===== src/rtl/ysyx_23060240_lsu_pkg.sv =====
// Shared definitions for the load/store control stage.
//   lsu_state_e    : controller state encoding
//   F3_* constants : RISC-V load/store width codes (funct3)
//   MASK_* consts  : byte-strobe bases before lane shifting
//   lsu_misaligned : alignment check on funct3 width and addr[1:0]
package ysyx_23060240_lsu_pkg;

   typedef enum logic [2:0] {
      S_IDLE = 3'd0,
      S_AR   = 3'd1,
      S_R    = 3'd2,
      S_ST   = 3'd3,
      S_OUT  = 3'd4
   } lsu_state_e;

   localparam logic [2:0] F3_LB  = 3'b000;
   localparam logic [2:0] F3_LH  = 3'b001;
   localparam logic [2:0] F3_LW  = 3'b010;
   localparam logic [2:0] F3_LBU = 3'b100;
   localparam logic [2:0] F3_LHU = 3'b101;

   localparam logic [2:0] F3_SB  = 3'b000;
   localparam logic [2:0] F3_SH  = 3'b001;
   localparam logic [2:0] F3_SW  = 3'b010;

   localparam logic [3:0] MASK_B = 4'b0001;
   localparam logic [3:0] MASK_H = 4'b0011;
   localparam logic [3:0] MASK_W = 4'b1111;

   // Halfwords must be 2-byte aligned, words 4-byte aligned; bytes never fault.
   function automatic logic lsu_misaligned(input logic [2:0] funct3,
                                           input logic [1:0] addr_lo);
      case (funct3[1:0])
         2'b01:   return addr_lo[0];
         2'b10:   return (addr_lo != 2'b00);
         default: return 1'b0;
      endcase
   endfunction

endpackage


===== src/rtl/ysyx_23060240_lsu_align.sv =====
// Combinational lane alignment for loads and stores.
//   funct3     : width/sign code
//   addr_lo    : byte offset within the word
//   rdata      : raw read word from the bus
//   wdata_in   : low-aligned store data
//   load_data  : shifted and sign/zero-extended load result
//   store_data : store data moved to its byte lane
//   store_mask : 4-bit byte strobes for the store
module ysyx_23060240_lsu_align
   import ysyx_23060240_lsu_pkg::*;
(
   input  logic [2:0]  funct3,
   input  logic [1:0]  addr_lo,
   input  logic [31:0] rdata,
   input  logic [31:0] wdata_in,
   output logic [31:0] load_data,
   output logic [31:0] store_data,
   output logic [3:0]  store_mask
);

   logic [4:0]  lane_shift;
   logic [31:0] rshift;

   assign lane_shift = {addr_lo, 3'b000};
   assign rshift     = rdata >> lane_shift;
   assign store_data = wdata_in << lane_shift;

   always_comb begin
      load_data = rshift;
      case (funct3)
         F3_LB:   load_data = {{24{rshift[7]}}, rshift[7:0]};
         F3_LH:   load_data = {{16{rshift[15]}}, rshift[15:0]};
         F3_LW:   load_data = rshift;
         F3_LBU:  load_data = {24'd0, rshift[7:0]};
         F3_LHU:  load_data = {16'd0, rshift[15:0]};
         default: load_data = rshift;
      endcase
   end

   always_comb begin
      store_mask = MASK_W << addr_lo;
      case (funct3[1:0])
         F3_SB[1:0]: store_mask = MASK_B << addr_lo;
         F3_SH[1:0]: store_mask = MASK_H << addr_lo;
         default:    store_mask = MASK_W << addr_lo;
      endcase
   end

endmodule


===== src/rtl/ysyx_23060240_lsu_ctrl.sv =====
// Load/store control stage between EXU and the SRAM_LSU slave.
//   clk, rst            : clock, synchronous active-high reset
//   in_*                : operation from EXU (valid/ready)
//   maxi_ar*, maxi_r*   : AXI-lite read address / read data channels
//   waddr/wdata/wmask   : store port, qualified by the one-cycle w_en
//   out_*               : result to WBU (valid/ready), held stable in OUT
//
// state | meaning
// IDLE  | ready for a new operation, araddr parked at RESET_ADDR
// AR    | read address presented, waiting for arready
// R     | waiting for read data
// ST    | store strobe asserted for this single cycle
// OUT   | result presented to WBU, waiting for out_ready
module ysyx_23060240_lsu_ctrl
   import ysyx_23060240_lsu_pkg::*;
#(
   parameter logic [31:0] RESET_ADDR = 32'h8000_0000
) (
   input  logic        clk,
   input  logic        rst,
   input  logic        in_valid,
   output logic        in_ready,
   input  logic [31:0] in_addr,
   input  logic [31:0] in_wdata,
   input  logic        in_is_load,
   input  logic        in_is_store,
   input  logic [2:0]  in_funct3,
   input  logic [4:0]  in_rd,
   output logic [31:0] maxi_araddr,
   output logic        maxi_arvalid,
   input  logic        maxi_arready,
   input  logic [31:0] maxi_rdata,
   input  logic        maxi_rvalid,
   output logic        maxi_rready,
   output logic [31:0] waddr,
   output logic [31:0] wdata,
   output logic [7:0]  wmask,
   output logic        w_en,
   output logic        out_valid,
   input  logic        out_ready,
   output logic [31:0] out_rdata,
   output logic [4:0]  out_rd,
   output logic        out_is_load,
   output logic        out_err
);

   lsu_state_e  state, state_n;
   logic [31:0] addr_q;
   logic [2:0]  funct3_q;

   logic        accept;
   logic        acc_err;
   logic [2:0]  al_funct3;
   logic [1:0]  al_addr_lo;
   logic [31:0] al_load_data;
   logic [31:0] al_store_data;
   logic [3:0]  al_store_mask;

   assign accept  = in_valid && (state == S_IDLE);
   assign acc_err = (in_is_load || in_is_store) &&
                    lsu_misaligned(in_funct3, in_addr[1:0]);

   // One aligner serves both directions: in IDLE it shapes the incoming
   // store, afterwards it extends read data for the latched operation.
   assign al_funct3  = (state == S_IDLE) ? in_funct3 : funct3_q;
   assign al_addr_lo = (state == S_IDLE) ? in_addr[1:0] : addr_q[1:0];

   ysyx_23060240_lsu_align u_align (
      .funct3     (al_funct3),
      .addr_lo    (al_addr_lo),
      .rdata      (maxi_rdata),
      .wdata_in   (in_wdata),
      .load_data  (al_load_data),
      .store_data (al_store_data),
      .store_mask (al_store_mask)
   );

   always_ff @(posedge clk) begin
      if (rst) begin
         state <= S_IDLE;
      end else begin
         state <= state_n;
      end
   end

   always_comb begin
      state_n = state;
      case (state)
         S_IDLE: begin
            if (in_valid) begin
               if (acc_err)          state_n = S_OUT;
               else if (in_is_load)  state_n = S_AR;
               else if (in_is_store) state_n = S_ST;
               else                  state_n = S_OUT;
            end
         end
         S_AR:    if (maxi_arready) state_n = S_R;
         S_R:     if (maxi_rvalid)  state_n = S_OUT;
         S_ST:    state_n = S_OUT;
         S_OUT:   if (out_ready)    state_n = S_IDLE;
         default: state_n = S_IDLE;
      endcase
   end

   always_ff @(posedge clk) begin
      if (rst) begin
         addr_q      <= '0;
         funct3_q    <= '0;
         out_rd      <= '0;
         out_is_load <= 1'b0;
         out_err     <= 1'b0;
         out_rdata   <= '0;
         waddr       <= '0;
         wdata       <= '0;
         wmask       <= '0;
      end else begin
         if (accept) begin
            addr_q      <= in_addr;
            funct3_q    <= in_funct3;
            out_rd      <= in_rd;
            out_is_load <= in_is_load;
            out_err     <= acc_err;
            out_rdata   <= '0;
            if (in_is_store && !in_is_load && !acc_err) begin
               waddr <= {in_addr[31:2], 2'b00};
               wdata <= al_store_data;
               wmask <= {4'b0000, al_store_mask};
            end
         end
         if ((state == S_R) && maxi_rvalid) begin
            out_rdata <= al_load_data;
         end
      end
   end

   assign in_ready     = (state == S_IDLE);
   assign maxi_arvalid = (state == S_AR);
   assign maxi_araddr  = (state == S_AR) ? {addr_q[31:2], 2'b00} : RESET_ADDR;
   assign maxi_rready  = (state == S_R);
   // Masked by rst so a reset landing on the store cycle suppresses the write.
   assign w_en         = (state == S_ST) && !rst;
   assign out_valid    = (state == S_OUT);

endmodule


===== config.mk =====
export PLATFORM = asap7
export DESIGN_NAME = ysyx_23060240_lsu_ctrl
export DESIGN_NICKNAME = d
export VERILOG_FILES = /design/src/rtl/ysyx_23060240_lsu_pkg.sv /design/src/rtl/ysyx_23060240_lsu_align.sv /design/src/rtl/ysyx_23060240_lsu_ctrl.sv
export SDC_FILE = /design/constraint.sdc
export NUM_CORES = 1
export LEC_CHECK = 0
export ABC_AREA = 1
export ABC_CLOCK_PERIOD_IN_PS = 602
export BUFFER_PORTS_ARGS = -buffer_cell BUFx2_ASAP7_75t_R
export CELL_PAD_IN_SITES_DETAIL_PLACEMENT = 1
export CELL_PAD_IN_SITES_GLOBAL_PLACEMENT = 1
export CORE_UTILIZATION = 44
export CORNER = TC
export DETAILED_ROUTE_END_ITERATION = 8
export GPL_TIMING_DRIVEN = 0
export PLACE_DENSITY_LB_ADDON = 0.12
export RECOVER_POWER = 50
export SLEW_MARGIN = 10
export SYNTH_ARGS = -nofsm -noshare
export SYNTH_HDL_FRONTEND = slang
export SYNTH_SLANG_ARGS = --single-unit

===== constraint.sdc =====
# times in ps, capacitances in fF
create_clock -name clk -period 602 [get_ports clk]
set_clock_uncertainty 15 [all_clocks]
set_input_delay 0 -clock clk [delete_from_list [all_inputs] [get_ports clk]]
set_output_delay 0 -clock clk [all_outputs]
set_load 3 [all_outputs]

===== asap7_excerpts/config.mk =====
# Excerpt of asap7/config.mk
# A value set with ?= is a default, which the design's own settings replace.
export DONT_USE_CELLS          = *x1p*_ASAP7* *xp*_ASAP7*
export DONT_USE_CELLS          += SDF* ICG*
export IO_PLACER_H             ?= M4
export IO_PLACER_V             ?= M5
export MIN_ROUTING_LAYER       ?= M2
export MIN_CLK_ROUTING_LAYER   ?= M4
export MAX_ROUTING_LAYER       ?= M7

===== asap7_excerpts/tech.lef =====
# Excerpt of asap7/lef/asap7_tech_1x_201209.lef
LAYER M2
  TYPE ROUTING ;
  DIRECTION HORIZONTAL ;
  WIDTH 0.018 ;
  PITCH 0.045 0.036 ;
END M2
LAYER M3
  TYPE ROUTING ;
  DIRECTION VERTICAL ;
  PITCH 0.036 ;
  WIDTH 0.018 ;
END M3
LAYER M4
  TYPE ROUTING ;
  DIRECTION HORIZONTAL ;
  PITCH 0.048 ;
  WIDTH 0.024 ;
END M4
LAYER M5
  TYPE ROUTING ;
  DIRECTION VERTICAL ;
  PITCH 0.048 ;
  WIDTH 0.024 ;
END M5
LAYER M6
  TYPE ROUTING ;
  DIRECTION HORIZONTAL ;
  PITCH 0.064 ;
  WIDTH 0.032 ;
END M6
LAYER M7
  TYPE ROUTING ;
  DIRECTION VERTICAL ;
  PITCH 0.064 ;
  WIDTH 0.032 ;
  TYPE ROUTING ;
  DIRECTION VERTICAL ;
END M7
# Excerpt of asap7/lef/asap7sc7p5t_28_R_1x_220121a.lef
SITE asap7sc7p5t
  CLASS CORE ;
  SIZE 0.054 BY 0.270 ;
END asap7sc7p5t

===== asap7_excerpts/setRC.tcl =====
# Excerpt of asap7/setRC.tcl
# Resistance in kohm and capacitance in fF, per um of wire. Final timing uses extracted values instead.
set_layer_rc -layer M2 -resistance 4.62311E-02 -capacitance 1.84542E-01
set_layer_rc -layer M3 -resistance 3.63251E-02 -capacitance 1.53955E-01
set_layer_rc -layer M4 -resistance 2.03083E-02 -capacitance 1.89434E-01
set_layer_rc -layer M5 -resistance 1.93005E-02 -capacitance 1.71593E-01
set_layer_rc -layer M6 -resistance 1.18619E-02 -capacitance 1.76146E-01
set_layer_rc -layer M7 -resistance 1.25311E-02 -capacitance 1.47030E-01
set_wire_rc -signal -resistance 3.23151E-02 -capacitance 1.73323E-01
set_wire_rc -clock -resistance 5.13971E-02 -capacitance 1.44549E-01

===== asap7_excerpts/cells.lib =====
/* Excerpt of the cell library that the flow read, with its values unchanged. Cells: for some kinds
   of gate, the type with the most instances after synthesis of the first run. It also covers part
   of the worst setup path after layout of the first run. Delay tables are given for some arcs of
   that path, cut to the rows and columns near its slews and loads. Where several tables fit an
   arc's edges, the slowest sets its delay; tables that set no delay on this path are left out.
   Units and nominal conditions, the same in each file, are given once. Other cells, attributes and
   tables are omitted. */
/* asap7/lib/NLDM/asap7sc7p5t_AO_RVT_TT_nldm_211120.lib.gz */
library (asap7sc7p5t_AO_RVT_TT_nldm_211120) {
  delay_model : table_lookup;
  capacitive_load_unit (1,ff);
  leakage_power_unit : "1pW";
  time_unit : "1ps";
  voltage_unit : "1V";
  input_threshold_pct_fall : 50;
  input_threshold_pct_rise : 50;
  nom_temperature : 25;
  nom_voltage : 0.7;
  output_threshold_pct_fall : 50;
  output_threshold_pct_rise : 50;
  slew_lower_threshold_pct_fall : 10;
  slew_lower_threshold_pct_rise : 10;
  slew_upper_threshold_pct_fall : 90;
  slew_upper_threshold_pct_rise : 90;
  operating_conditions (PVT_0P7V_25C) {
    process : 1;
    temperature : 25;
    voltage : 0.7;
  }
  lu_table_template (delay_template_7x7_x1) {
    variable_1 : input_net_transition;
    variable_2 : total_output_net_capacitance;
  }
  cell (AOI21x1_ASAP7_75t_R) {
    area : 0.11664;
    pin (Y) {
      direction : output;
      function : "(!A1 * !B) + (!A2 * !B)";
      timing () {
        related_pin : "B";
        timing_sense : negative_unate;
        timing_type : combinational;
        when : "(A1 * !A2)";
        cell_rise (delay_template_7x7_x1) {
          index_1 ("20, 40");
          index_2 ("0.36, 0.72");
          values ( \
            "13.0771, 14.8806", \
            "16.8376, 19.17" \
          );
        }
      }
    }
    pin (A1) {
      direction : input;
      capacitance : 1.11252;
    }
    pin (A2) {
      direction : input;
      capacitance : 0.963289;
    }
    pin (B) {
      direction : input;
      capacitance : 1.13437;
    }
  }
}
/* asap7/lib/NLDM/asap7sc7p5t_INVBUF_RVT_TT_nldm_220122.lib.gz */
library (asap7sc7p5t_INVBUF_RVT_TT_nldm_211120) {
  lu_table_template (delay_template_7x7_x1) {
    variable_1 : input_net_transition;
    variable_2 : total_output_net_capacitance;
  }
  cell (BUFx2_ASAP7_75t_R) {
    area : 0.0729;
    pin (Y) {
      direction : output;
      function : "A";
      timing () {
        related_pin : "A";
        timing_sense : positive_unate;
        timing_type : combinational;
        cell_fall (delay_template_7x7_x1) {
          index_1 ("10, 20, 40, 80");
          index_2 ("1.44, 2.88, 5.76, 11.52");
          values ( \
            "20.1543, 23.2247, 28.4881, 38.1668", \
            "23.8343, 26.8191, 32.0155, 41.7962", \
            "30.2713, 33.4216, 38.7057, 48.4234", \
            "39.1506, 42.5447, 48.1008, 57.9234" \
          );
        }
      }
    }
    pin (A) {
      direction : input;
      capacitance : 0.534279;
    }
  }
  cell (INVx1_ASAP7_75t_R) {
    area : 0.04374;
    leakage_power () {
      value : 51.1588;
    }
    pin (Y) {
      direction : output;
      function : "!A";
      timing () {
        related_pin : "A";
        timing_sense : negative_unate;
        timing_type : combinational;
        cell_rise (delay_template_7x7_x1) {
          index_1 ("10, 20, 40, 80");
          index_2 ("2.88, 5.76, 11.52");
          values ( \
            "17.3129, 28.738, 51.4415", \
            "21.1646, 32.4575, 55.0418", \
            "28.2361, 39.9619, 62.513", \
            "38.7407, 54.3196, 77.9532" \
          );
        }
      }
    }
    pin (A) {
      direction : input;
      capacitance : 0.619928;
    }
  }
}
/* asap7/lib/NLDM/asap7sc7p5t_OA_RVT_TT_nldm_211120.lib.gz */
library (asap7sc7p5t_OA_RVT_TT_nldm_211120) {
  lu_table_template (delay_template_7x7_x1) {
    variable_1 : input_net_transition;
    variable_2 : total_output_net_capacitance;
  }
  cell (OA21x2_ASAP7_75t_R) {
    area : 0.10206;
    leakage_power () {
      value : 177.822;
    }
    pin (Y) {
      direction : output;
      function : "(A1 * B) + (A2 * B)";
    }
    pin (A1) {
      direction : input;
      capacitance : 0.554684;
    }
    pin (A2) {
      direction : input;
      capacitance : 0.584891;
    }
    pin (B) {
      direction : input;
      capacitance : 0.572654;
    }
  }
  cell (OAI21x1_ASAP7_75t_R) {
    area : 0.11664;
    pin (Y) {
      direction : output;
      function : "(!A1 * !A2) + (!B)";
      timing () {
        related_pin : "B";
        timing_sense : negative_unate;
        timing_type : combinational;
        when : "(!A1 * A2)";
        cell_fall (delay_template_7x7_x1) {
          index_1 ("80, 160");
          index_2 ("0.72, 1.44");
          values ( \
            "20.6534, 25.3402", \
            "26.772, 32.9743" \
          );
        }
      }
    }
    pin (A1) {
      direction : input;
      capacitance : 1.1124;
    }
    pin (A2) {
      direction : input;
      capacitance : 0.952497;
    }
    pin (B) {
      direction : input;
      capacitance : 1.25069;
    }
  }
}
/* asap7/lib/NLDM/asap7sc7p5t_SEQ_RVT_TT_nldm_220123.lib */
library (asap7sc7p5t_SEQ_RVT_TT_nldm_220123) {
  lu_table_template (delay_template_7x7) {
    variable_1 : input_net_transition;
    variable_2 : total_output_net_capacitance;
  }
  cell (DFFHQNx1_ASAP7_75t_R) {
    area : 0.2916;
    leakage_power () {
      value : 229.737;
    }
    pin (QN) {
      direction : output;
      function : "IQN";
      timing () {
        related_pin : "CLK";
        timing_sense : non_unate;
        timing_type : rising_edge;
        cell_fall (delay_template_7x7) {
          index_1 ("5, 10, 20");
          index_2 ("0.72, 1.44");
          values ( \
            "45.3965, 50.6291", \
            "47.1353, 52.3665", \
            "50.4067, 55.6394" \
          );
        }
      }
    }
    pin (CLK) {
      direction : input;
      capacitance : 0.474736;
    }
    pin (D) {
      direction : input;
      capacitance : 0.558822;
    }
    ff (IQN,IQNN) {
      clocked_on : "CLK";
      next_state : "!D";
    }
  }
}
/* asap7/lib/NLDM/asap7sc7p5t_SIMPLE_RVT_TT_nldm_211120.lib.gz */
library (asap7sc7p5t_SIMPLE_RVT_TT_nldm_211120) {
  lu_table_template (delay_template_7x7_x1) {
    variable_1 : input_net_transition;
    variable_2 : total_output_net_capacitance;
  }
  cell (NOR2x1_ASAP7_75t_R) {
    area : 0.08748;
    pin (Y) {
      direction : output;
      function : "(!A * !B)";
      timing () {
        related_pin : "A";
        timing_sense : negative_unate;
        timing_type : combinational;
        cell_fall (delay_template_7x7_x1) {
          index_1 ("40, 80");
          index_2 ("1.44, 2.88, 5.76, 11.52");
          values ( \
            "21.9899, 28.065, 37.7846, 56.781", \
            "29.4085, 37.7984, 50.833, 71.2877" \
          );
        }
      }
    }
    pin (A) {
      direction : input;
      capacitance : 1.00136;
    }
    pin (B) {
      direction : input;
      capacitance : 1.01718;
    }
  }
}

Yosys cells after proc, flatten, opt, wreduce, memory -nomap -nowiden
Cells that the tools add are included.
{ "classes": {"mux": 16, "n_eq_ne": 14, "shifts": 5, "reduce_logical": 17} }
{ "op_table": {"columns": ["operator", "count"], "rows": [
  ["one-hot mux 32 bit (4 select lines)", 1],
  ["two-way mux 32 bit", 3],
  ["<< shifter 32 x 5 -> 32 bit", 1],
  ["right shift 32 x 5 -> 32 bit", 1],
  ["two-way mux 3 bit", 8],
  ["one-hot mux 3 bit (5 select lines)", 1],
  ["== test 3 bit (second input constant)", 3],
  ["one-hot mux 4 bit (2 select lines)", 1],
  ["== test 3 x 1 -> 1 bit (second input constant)", 2],
  ["== test 3 x 2 -> 1 bit (second input constant)", 2],
  ["logical AND 1 bit", 6],
  ["logical NOT 3 bit", 2],
  ["== test 2 x 1 -> 1 bit (second input constant)", 2],
  ["inequality test 2 x 1 -> 1 bit (second input constant)", 2],
  ["inequality test 2 bit (second input constant)", 2],
  ["AND reduction 4 bit", 1],
  ["nonzero test 2 bit", 2],
  ["<< shifter 1 x 2 -> 4 bit (first input constant)", 1],
  ["<< shifter 2 x 2 -> 4 bit (first input constant)", 1],
  ["<< shifter 4 x 2 -> 4 bit (first input constant)", 1],
  ["logical NOT 1 bit", 3],
  ["== test 2 bit (second input constant)", 1],
  ["logical NOT 2 bit", 1],
  ["two-way mux 2 bit", 1],
  ["3 further kinds", 3]
]} }
{ "word_totals": {"wordCells": 62, "in_bits": 112, "output_inout_bits": 148, "register_bits": 143} }

Depth between registers and ports, before layout
Gate-level depths: netlist of the first run.
{ "logic_depth": {"ltp_word": 6, "depth_mapped": 11, "mapped_depth_nobuf": 9} }

By module
Synthesis of the first run repeated with hierarchy kept, for this count alone.
{ "unflattened": {"hier_cells": 1054, "area_unflattened_um2": 126.744} }
{ "by_module_without_submodules": {"columns": ["mod", "cells_each", "instances", "area_per_inst_um2"], "rows": [
  ["ysyx_23060240_lsu_ctrl", 780, 1, 99.946],
  ["ysyx_23060240_lsu_align", 274, 1, 26.798]
]} }

Worst setup path after synthesis of the first run
Ideal clock, no wire load.
{ "synth_path": {"path_type": "register to register", "startpoint": "reg state[2]", "endpoint": "reg out_rdata[14]", "setup_slack_ps": 278.0, "setup_ps": 21.4, "path_stages_with_launch": 11, "arrival_time_ps": 287.6, "cell_sequence": "DFFHQNx1 -> AND2x4 -> NAND2x2 -> OAI21x1 -> INVx2 -> BUFx3 -> BUFx2 -> AOI21x1 -> AOI21x1 -> OAI21x1 -> AOI21x1"} }
{ "synth_via": {"elab_chain_len": 5, "elab_cells_between_ends": 14, "cone_classes": "eq/ne (4); shift (1); mux (4); reduce/logical (5)"} }
{ "synth_lines": {"columns": ["element", "line_no", "text"], "rows": [
  ["start, declared", "ysyx_23060240_lsu_ctrl.sv:47", "lsu_state_e state, state_n;"],
  ["start signal, assigned", "ysyx_23060240_lsu_ctrl.sv:82", "state <= state_n;"],
  ["logical NOT 3 bit", "ysyx_23060240_lsu_ctrl.sv:59, ysyx_23060240_lsu_ctrl.sv:65, ysyx_23060240_lsu_ctrl.sv:66", null],
  ["two-way mux 2 bit or two-way mux 3 bit (tied branches)", "ysyx_23060240_lsu_ctrl.sv:66, ysyx_23060240_lsu_ctrl.sv:65", null],
  ["right shift 32 x 5 -> 32 bit (tied with other cells)", "ysyx_23060240_lsu_align.sv:25", "assign rshift = rdata >> lane_shift;"],
  ["one-hot mux 32 bit (4 select lines)", "ysyx_23060240_lsu_align.sv:30", "case (funct3)"],
  ["two-way mux 32 bit", "ysyx_23060240_lsu_ctrl.sv:130", "if ((state == S_R) && maxi_rvalid) begin"],
  ["end signal, assigned", "ysyx_23060240_lsu_ctrl.sv:131", "out_rdata <= al_load_data;"],
  ["end, declared", "ysyx_23060240_lsu_ctrl.sv:41", "output logic [31:0] out_rdata,"]
]} }
Parallel ways exist; a longest one is shown, timed or not.
A chain may end at the register's enable or synchronous reset.

Worst setup path after layout of the first run
{ "layout_path": {"startpoint": "reg state[0]", "endpoint": "reg out_rdata[11]"} }
Same word-level chain as after synthesis.

Use of the excerpt's cells after synthesis of the first run
{ "synth_cells_by_type": {"columns": ["cell_type", "count", "total_area_um2"], "rows": [
  ["OA21x2", 156, 15.921],
  ["INVx1", 148, 6.474],
  ["DFFHQNx1", 143, 41.699],
  ["NOR2x1", 72, 6.299],
  ["OAI21x1", 61, 7.115],
  ["AOI21x1", 58, 6.765],
  ["BUFx2", 54, 3.937],
  ["other types (19)", 261, 24.961],
  ["total", 953, 113.170]
]} }

Cell delays on the worst setup path of the routed design of the first run
Extracted parasitics: loads include the wires, and delays are computed at the effective capacitance, not at the whole load.
{ "layout_path_start": {"path_type": "register to register", "launch_clock_arrival_ps": 85.7} }
{ "layout_path_arcs": {"columns": ["cell_type", "pins", "edge_in_out", "wire_delay_in_ps", "input_transition_ps", "load_cap_fF", "cell_delay_ps", "out_arrival_ps"], "rows": [
  ["DFFHQNx1", "CLK -> QN", "rise -> fall", 0.0, 18.5, 0.74, 50.1, 135.7],
  ["BUFx2", "A -> Y", "fall -> fall", 0.1, 18.6, 8.23, 34.6, 170.4],
  ["INVx1", "A -> Y", "fall -> rise", 2.0, 35.1, 4.93, 34.5, 206.9],
  ["BUFx2", "A -> Y", "rise -> rise", 0.3, 50.7, 10.62, 48.5, 255.7],
  ["OAI21x1", "A1 -> Y", "rise -> fall", 0.6, 52.9, 1.63, 18.1, 274.4],
  ["OAI21x1", "B -> Y", "fall -> rise", 0.2, 30.6, 7.46, 28.6, 303.3],
  ["NOR2x1", "A -> Y", "rise -> fall", 0.9, 74.7, 5.27, 46.3, 350.5],
  ["INVx1", "A -> Y", "fall -> rise", 1.2, 55.4, 9.55, 59.8, 411.5],
  ["OAI21x1", "B -> Y", "rise -> fall", 1.6, 95.1, 1.18, 25.0, 438.1],
  ["AOI21x1", "B -> Y", "fall -> rise", 0.1, 28.0, 0.70, 16.5, 454.7],
  ["BUFx2", "A -> Y", "rise -> rise", 0.1, 18.0, 1.21, 21.0, 475.7],
  ["OAI21x1", "A2 -> Y", "rise -> fall", 0.2, 9.8, 0.61, 8.8, 484.7],
  ["BUFx2", "A -> Y", "fall -> fall", 0.0, 20.1, 1.67, 24.3, 509.0],
  ["AOI21x1", "A2 -> Y", "fall -> rise", 0.3, 10.7, 1.15, 13.5, 522.7],
  ["BUFx2", "A -> Y", "rise -> rise", 0.1, 26.9, 0.73, 22.4, 545.3]
]} }
{ "layout_capture": {"arrival_time_ps": 545.3, "t_required_ps": 659.8, "setup_slack_ps": 114.5} }

==> impl_metrics.yaml, run 1 <==
run_status:
  outcome: "completed"
global_route:
  grt_max_degree: 17
  grt_pass1_wl_mm: 6.00
  grt_usage_pct: 14.7
  grt_pass1_vias: 11042
  grt.overflow.total: 0
yosys:
  post-synth-top-area-fraction_pct: 36.8
  yosysTopAreaCell: "DFFHQNx1"
  synthDistinctLibCells: 26
  synth-seq-cells: 143
  syn_inst: 953
  syn_area_sq_um: 113
  synthTopCellsByArea: "DFFHQNx1 (37%), OA21x2 (14%), NAND2x1 (6.3%)"
  synth_warnings: 1
  avgSynthCellArea_sq_um: 0.119
  synth-seq-area-share_pct: 36.8
timing:
  layout_min_cycle_time_ps: 488
  period_share_pct: 81.0
  max_freq_mhz: 2050
  finalSetupViolCount: 0
  relSlewSlack_pct: 62.3
  final-max-slew-violation-count: 0
  hold_viol_final: 0
  rsz0062_at_grt: "no"
  worst_slack_ps: 114
  max_slew.worst_pin.slew_ps: 121
  setup_tns_ps: 0
die:
  die_area_sq_um: 325
  rows: 59
  core_sq_um: 255
  initial_core_util_pct: 44.4
  fp.dieH_um: 18.0
  fp.dieW_um: 18.0
  pin_count: 260
worst_hold_path:
  hold_path.class: "in2reg"
route:
  post_drt_via_cell_ratio: 6.76
  antenna_left: 0
  vias: 12344
  wl_per_cell_um: 2.71
  post-route-drc-count: 0
  first_iter_violations: 147
  firstDrtPassIters: 4
  wl_mm: 4.94
worst_setup_path:
  cp_slowest_stage_delay_ps: 60
  r2r_slack_ps: 114
  worst_path_most_repeated_cell: "BUFx2"
  crit_family: "buffers and inverters"
  crit_path_start_kind: "flop"
  path_depth: 14
  cp_slowest_cell: "INVx1"
  critPathBufInv: 7
  cp_max_fo: 10
  worstPathCellList: "BUFx2 -> INVx1 -> BUFx2 -> OAI21x1 -> OAI21x1 -> NOR2x1 -> INVx1 -> OAI21x1 -> AOI21x1 -> BUFx2 -> OAI21x1 -> BUFx2 -> AOI21x1 -> BUFx2"
  rr_startpoint: "state[0]"
  required_ps: 660
  path_class: "reg2reg"
  cp.arrival_ps: 545
  reg2reg_to: "out_rdata[11]"
  crit_start: "state[0]"
  critPathCapture: "out_rdata[11]"
  reg2reg_depth: 14
  worstSetupEndpointType: "flop"
final_layout:
  insertedDiodeCount: 0
  final_nets: 1806
  final_common_cell: "BUFx2"
  fin_cells: 1825
  fin_util_pct: 69.0
  stdcell_area_sq_um: 176
  area_growth_pct: 55.2
  mostFrequentLayoutCells: "BUFx2 (772), OA21x2 (156), INVx1 (150)"
  drive_gt1_share_pct: 61.9
place:
  routabilityCongestion: 0.555
  hpwlAfterDp_mm: 2.47
  pre_cts_slack_ps: 237
  port_buffers: 250
  dpl-instance-area_sq_um: 135
  placed_cells: 1328
cts:
  postCtsSetupRepairBufs: 0
  path_clk_slew_ps: 19
  clock_sinks: 143
  h-tree-depth: 4
  cts_buffer_depth: 2
  post_cts_resized: 0
  cts_buffers: 17
  cts-root-buf: "BUFx4"
  insertion_delay_ps: 87
  cts_tree: "done"
  hold_buffers: 276
power_and_ir_drop:
  power_density_nw_per_um2: 10100
  p_leak_nw: 172
  ir_drop_mv: 4.10
flow_run:
  maxCapViolations: 0
-- kinds of logic (layout without fill, tap and decap cells) --
group	after synthesis	count (layout)	share of synthesized area [%]
compound gates	369	369	34.4
flops	143	143	36.8
simple gates	214	214	17.3
other cells	1	8	0.0386
xor+xnor	1	1	0.142
buf+inv	225	972	11.3
-- layer usage --
layer | global-route usage [%] | routed length (um) | vias up
M2 | 30.9 | 1530 | 6650
M6 | 0 | 0 | 0
M1 | - | - | 4534
M4 | 4.11 | 496 | 236
M3 | 32.1 | 2660 | 924
M5 | 3.80 | 245 | 0
M7 | 0 | 0 | -
-- worst min-delay path by stage --
stage / depth (start not counted) / from / end / slack (ps)
5_1_grt: 7 / maxi_rdata[31] / out_rdata[7] / 3
2_1_floorplan: 1 / in_is_load / out_is_load / -4
3_5_place_dp: 2 / in_rd[4] / out_rd[4] / 13
4_1_cts: 4 / maxi_rdata[13] / out_rdata[5] / -55
3_3_place_gp: 2 / in_rd[0] / out_rd[0] / 12
6_report: 7 / maxi_rdata[31] / out_rdata[7] / 5
-- synthesized netlist by cell type --
| cell type | count |
|---|---|
| OA21x2 | 156 |
| INVx1 | 148 |
| DFFHQNx1 | 143 |
| NAND2x1 | 82 |
| NOR2x1 | 72 |
| AO21x1 | 62 |
| OAI21x1 | 61 |
| AOI21x1 | 58 |
| BUFx2 | 54 |
| AND2x2 | 38 |
| OA211x2 | 32 |
| BUFx3 | 14 |
| AND3x1 | 7 |
| BUFx6f | 4 |
| INVx2 | 3 |
| NAND2x2 | 3 |
| NOR3x1 | 3 |
| OR3x1 | 3 |
| AND2x4 | 2 |
| NOR2x2 | 2 |
| BUFx12f | 1 |
| INVx4 | 1 |
| NOR3x2 | 1 |
| OR4x1 | 1 |
| TIELOx1 | 1 |
| XOR2x2 | 1 |
-- registers in the layout, indices dropped and copies added, names as in the netlist --
name	flops
addr_q	32
funct3_q	3
out_err	1
out_is_load	1
out_rd	5
out_rdata	32
state	3
waddr	30
wdata	32
wmask	4
-- through the flow --
stage / hold WS, ps / power [mW]
2_1_floorplan: -4.16 / 1.10
3_3_place_gp: 12.4 / 1.25
3_5_place_dp: 12.6 / 1.25
4_1_cts: -54.7 / 1.64
5_1_grt: 2.65 / 1.82
6_report: 4.68 / 1.78
-- worst reg2reg max path: stages, from the launching register on --
cell,delay [ps]
DFFHQNx1,50
BUFx2,35
INVx1,36
BUFx2,49
OAI21x1,19
OAI21x1,29
NOR2x1,47
INVx1,61
OAI21x1,27
AOI21x1,17
BUFx2,21
OAI21x1,9
BUFx2,24
AOI21x1,14
BUFx2,23
-- power by group --
group / switching (mW) / total [mW] / internal (mW)
registers: 0.0350 / 0.409 / 0.374
logic: 0.594 / 1.05 / 0.457
clock network: 0.151 / 0.319 / 0.168
total: 0.780 / 1.78 / 0.999
-- area by class of cell --
type,instances,area (sq um)
buffer,73,5.73
clock buffer,20,4.36
clock inverter,12,2.68
fill,2300,79.0
inverter,152,6.68
multi-input combinational,584,58.6
sequential,143,41.7
tap,118,3.44
tie,8,0.350
timing repair buffer,715,52.1
No activity file was read; power rests on OpenSTA's default activity.
==> inputs of run 2 (changes only) <==
ABC_CLOCK_PERIOD_IN_PS = 447   (was 602)
CORE_UTILIZATION = 36   (was 44)
clock period = 447 ps   (was 602 ps; I/O delays follow)
==> run 2 against run 1 <==
Utilization shrank 13 points. First-iteration DRC count shrank 10%. Critical path depth shrank 7. Worst setup slack lost 98 ps. Sequential share of layout area grew 0.12 points. Register-to-register slack lost 89 ps. Power grew 29%. Worst hold slack gained 0.76 ps. Global-route usage shrank 3.3 points. Wire length shrank 19%.
==> impl_metrics.yaml, run 2 (synthesized netlist as in run 1, its figures left out) <==
run_status:
  outcome: "completed"
worst_setup_path:
  crit_family: "buffers and inverters"
  cp_slowest_cell: "DFFHQNx1"
  crit_path_start_kind: "flop"
  required_ps: 432
  worstPathCellList: "NAND2x2 -> NOR2x1 -> INVx1 -> BUFx3 -> BUFx2 -> NOR2x1 -> BUFx2"
  reg2reg_to: "out_rdata[13]"
  r2r_slack_ps: 26
  cp_slowest_stage_delay_ps: 72
  rr_startpoint: "state[2]"
  cp.arrival_ps: 415
  critPathBufInv: 4
  cp_max_fo: 10
  worstSetupEndpointType: "primary output"
  path_class: "reg2out"
  reg2reg_depth: 12
cts:
  path_clk_slew_ps: 17
  insertion_delay_ps: 85
  cts-root-buf: "BUFx4"
  post_cts_resized: 0
  postCtsSetupRepairBufs: 0
  h-tree-depth: 4
  cts_buffers: 17
  cts_buffer_depth: 2
  clock_sinks: 143
  cts_tree: "done"
route:
  wl_mm: 3.98
  post-route-drc-count: 0
  dr_wl_m4_um: 301
  wl_m2_mm: 1.50
  firstDrtPassIters: 4
  post_drt_via_cell_ratio: 6.19
  first_iter_violations: 132
  wl_m3_mm: 2.03
  wl_per_cell_um: 2.17
  vias: 11377
  antenna_left: 0
final_layout:
  fin_util_pct: 56.4
  top_regs: "addr_q (32), out_rdata (32), wdata (32)"
  stdcell_area_sq_um: 175
  area_growth_pct: 54.4
  mostFrequentLayoutCells: "BUFx2 (773), OA21x2 (156), INVx1 (148)"
  drive_gt1_share_pct: 62.0
  final_common_cell: "BUFx2"
  fin_cells: 1837
  final_nets: 1809
  insertedDiodeCount: 0
global_route:
  grt_max_degree: 17
  grt_usage_pct: 11.3
  grt.overflow.total: 0
  grt_pass1_wl_mm: 5.52
  grt_pass1_vias: 10432
place:
  dpl-instance-area_sq_um: 135
  hpwlAfterDp_mm: 2.61
  routabilityCongestion: 0.554
  port_buffers: 250
  pre_cts_slack_ps: 82.3
  placed_cells: 1340
die:
  fp.dieW_um: 19.7
  fp.dieH_um: 19.7
  rows: 65
  pin_count: 260
  die_area_sq_um: 389
  initial_core_util_pct: 36.5
  core_sq_um: 310
worst_hold_path:
  hold_path.class: "in2reg"
  min_to: "wdata[14]"
  holdPathStages: 8
  min_from: "in_wdata[14]"
timing:
  max_slew.worst_pin.slew_ps: 91.0
  worst_slack_ps: 16.6
  hold_viol_final: 0
  setup_tns_ps: 0
  max_freq_mhz: 2320
  finalSetupViolCount: 0
  period_share_pct: 96.3
  rsz0062_at_grt: "no"
  layout_min_cycle_time_ps: 430
  relSlewSlack_pct: 71.6
  final-max-slew-violation-count: 0
power_and_ir_drop:
  ir_drop_mv: 4.23
  power_density_nw_per_um2: 13100
  p_leak_nw: 172
flow_run:
  maxCapViolations: 0
## run 2: metal layers
layer  GRT usage, %  share of wire [%]
M7                0                  0
M6                0                  0
M5             2.97                3.7
M4             3.59                7.6
M3             23.6                 51
M2             24.7                 38
## run 2: timing repair
| item | 4_1_cts | 5_1_grt |
|---|---|---|
| hold buffers | 277 | 191 |
| setup endpoints to repair | 0 | 2 |
| hold endpoints to repair | 141 | 69 |
## run 2: area by class of cell
class / count / area [sq um]
clock inverters: 7 / 0.583
repair buffers: 718 / 52.3
fillers: 2611 / 135
inverters: 152 / 6.74
well taps: 130 / 3.79
flip-flops and latches: 143 / 41.7
tie cells: 8 / 0.350
plain buffers: 73 / 6.01
multi-input cells: 584 / 58.6
clock buffers: 22 / 4.64
## run 2: worst max-delay path by stage
stage	startpoint	endpoint	slack (ps)	cells past startpoint
2_1_floorplan	state[2]	out_rdata[14]	123	10
4_1_cts	state[2]	maxi_araddr[30]	11	7
6_report	state[2]	maxi_araddr[29]	17	7
3_3_place_gp	state[2]	out_rdata[5]	84	8
5_1_grt	state[2]	maxi_araddr[29]	1	7
3_5_place_dp	state[2]	out_rdata[5]	82	8
## run 2: per-stage QoR
step	hold slack (ps)	power, mW
2_1_floorplan	-4.16	1.48
3_3_place_gp	12.6	1.68
3_5_place_dp	12.8	1.69
4_1_cts	-53.7	2.18
5_1_grt	3.32	2.37
6_report	5.45	2.30
## run 2: worst reg2reg max path, delay by kind of cell, from the launching register on
| kind | cells | stage delay (ps) |
|---|---|---|
| buffers and inverters | 5 | 140 |
| AO/OA/AOI/OAI | 5 | 97 |
| AND/OR/NAND/NOR | 2 | 91 |
| flip-flops | 1 | 72 |
## run 2: power by group
group	total (mW)	switching, mW	internal, mW
Sequential	0.548	0.0421	0.506
Combinational	1.37	0.749	0.616
Clock	0.383	0.159	0.223
Total	2.30	0.951	1.35
==> inputs of run 3 (changes only) <==
CELL_PAD_IN_SITES_DETAIL_PLACEMENT = unset   (was 1)
CELL_PAD_IN_SITES_GLOBAL_PLACEMENT = unset   (was 1)
CORE_UTILIZATION = 48   (was 36)
==> run 3 against run 2 <==
Final area shrank 0.18%. Worst hold slack lost 4.9 ps. Global-route usage grew 1.5 points. Via count grew 0.54%. Flip-flop and latch count is the same. Critical endpoint is now out_rdata[14]. Largest power group unchanged. Clock power grew 15%. Register-to-register slack gained 2 ps. Die area shrank 23%. First-iteration DRC count shrank 14%. Fmax grew 2.5%. Power grew 1.9%. Sequential share of layout area is essentially flat.
==> impl_metrics.yaml, run 3 (synthesized netlist as in run 1, its figures left out) <==
run_status:
  outcome: "completed"
worst_setup_path:
  r2r_slack_ps: 27
  crit_start: "state[2]"
  required_ps: 500
  rr_startpoint: "state[2]"
  cp.arrival_ps: 473
  reg2reg_to: "out_rdata[14]"
  worstSetupEndpointType: "flop"
  reg2reg_depth: 13
  path_class: "reg2reg"
  crit_path_start_kind: "flop"
  critPathCapture: "out_rdata[14]"
  cp_max_fo: 10
place:
  hpwlAfterDp_mm: 2.30
  port_buffers: 250
  routabilityCongestion: 0.573
  placed_cells: 1322
global_route:
  grt_max_degree: 17
  grt_pass1_wl_mm: 4.98
  grt.overflow.total: 0
  grt_usage_pct: 12.9
  grt_pass1_vias: 10044
timing:
  hold_viol_final: 0
  max_freq_mhz: 2380
  layout_min_cycle_time_ps: 420
  finalSetupViolCount: 0
  period_share_pct: 93.9
  setup_tns_ps: 0
  max_slew.worst_pin.slew_ps: 95.0
  final-max-slew-violation-count: 0
  rsz0062_at_grt: "no"
  relSlewSlack_pct: 70.3
cts:
  h-tree-depth: 4
  cts-root-buf: "BUFx4"
  clock_sinks: 143
  insertion_delay_ps: 85
  cts_buffer_depth: 2
  cts_buffers: 17
  cts_tree: "done"
  post_cts_resized: 0
  path_clk_slew_ps: 18
power_and_ir_drop:
  ir_drop_mv: 5.26
  p_leak_nw: 173
  power_density_nw_per_um2: 13400
  total_power_mw: 2.34
final_layout:
  mostFrequentLayoutCells: "BUFx2 (761), OA21x2 (156), INVx1 (148)"
  fill_cells: 1144
  final_common_cell: "BUFx2"
  final_nets: 1798
  top_regs: "addr_q (32), out_rdata (32), wdata (32)"
  drive_gt1_share_pct: 61.8
  area_growth_pct: 54.1
  insertedDiodeCount: 0
  fin_util_pct: 75.5
  fin_cells: 1810
route:
  first_iter_violations: 113
  post_drt_via_cell_ratio: 6.32
  firstDrtPassIters: 4
  wl_mm: 3.53
  wl_per_cell_um: 1.95
  antenna_left: 0
  wl_m2_mm: 1.21
  vias: 11438
  post-route-drc-count: 0
  wl_m3_mm: 1.81
  dr_wl_m4_um: 370
die:
  fp.dieW_um: 17.4
  pin_count: 260
  rows: 56
  initial_core_util_pct: 49.0
  core_sq_um: 231
  fp.dieH_um: 17.4
  die_area_sq_um: 301
flow_run:
  maxCapViolations: 0
worst_hold_path:
  hold_path.class: "in2reg"
run 3: metal layers:
layer / GRT usage (%) / vias to the layer above
M1: - / 4517
M2: 27.8 / 5962
M3: 26.9 / 787
M4: 4.49 / 170
M5: 3.46 / 2
M6: 0 / 0
M7: 0 / -
run 3: repair_timing:
| item | in CTS | in global routing |
|---|---|---|
| setup buffers | 0 | 0 |
| endpoints found under the setup margin | 0 | 0 |
| hold buffers | 272 | 185 |
| endpoints found under the hold margin | 142 | 69 |
run 3: how the worst min path moves through the flow:
stage | from | slack (ps) | endpoint | cells after the start
floorplan | in_is_load | -4 | out_is_load | 1
global placement | in_rd[3] | 12 | out_rd[3] | 2
detailed placement | in_rd[2] | 12 | out_rd[2] | 2
CTS | in_wdata[15] | -54 | wdata[23] | 4
global route | in_is_store | 0.6 | state[1] | 7
finish | in_is_store | 0.5 | state[1] | 7
run 3: final cells by class:
type	count	area, sq um	area share, %
sequential	143	41.7	23.9
tie	8	0.350	0.201
timing repair buffer	707	51.5	29.5
inverter	152	6.74	3.86
buffer	73	6.01	3.44
tap	112	3.27	1.87
clock inverter	6	0.612	0.351
clock buffer	25	5.61	3.22
multi-input combinational	584	58.6	33.6
run 3: power by group:
part / internal [mW] / switching (mW)
Sequential: 0.506 / 0.0418
Clock: 0.272 / 0.169
Combinational: 0.612 / 0.739
run 3: stage by stage:
step                hold WS, ps  area [sq um]  worst slack, ps
CTS                       -53.6           161             21.2
global placement           12.3           135             87.2
global route              0.566           174             12.5
detailed placement         12.5           135             84.0
finish                    0.537           174             27.2
floorplan                 -4.16           113              123
run 3: critical path, stage by stage (launching register included):
cell and delay [ps]:
DFFHQNx1 72, AND2x2 42, NAND2x2 28, OAI21x1 30, INVx2 22, BUFx3 35
BUFx2 43, AOI21x1 15, BUFx2 22, AOI21x1 12, BUFx2 21, OAI21x1 9
BUFx2 23, AOI21x1 11
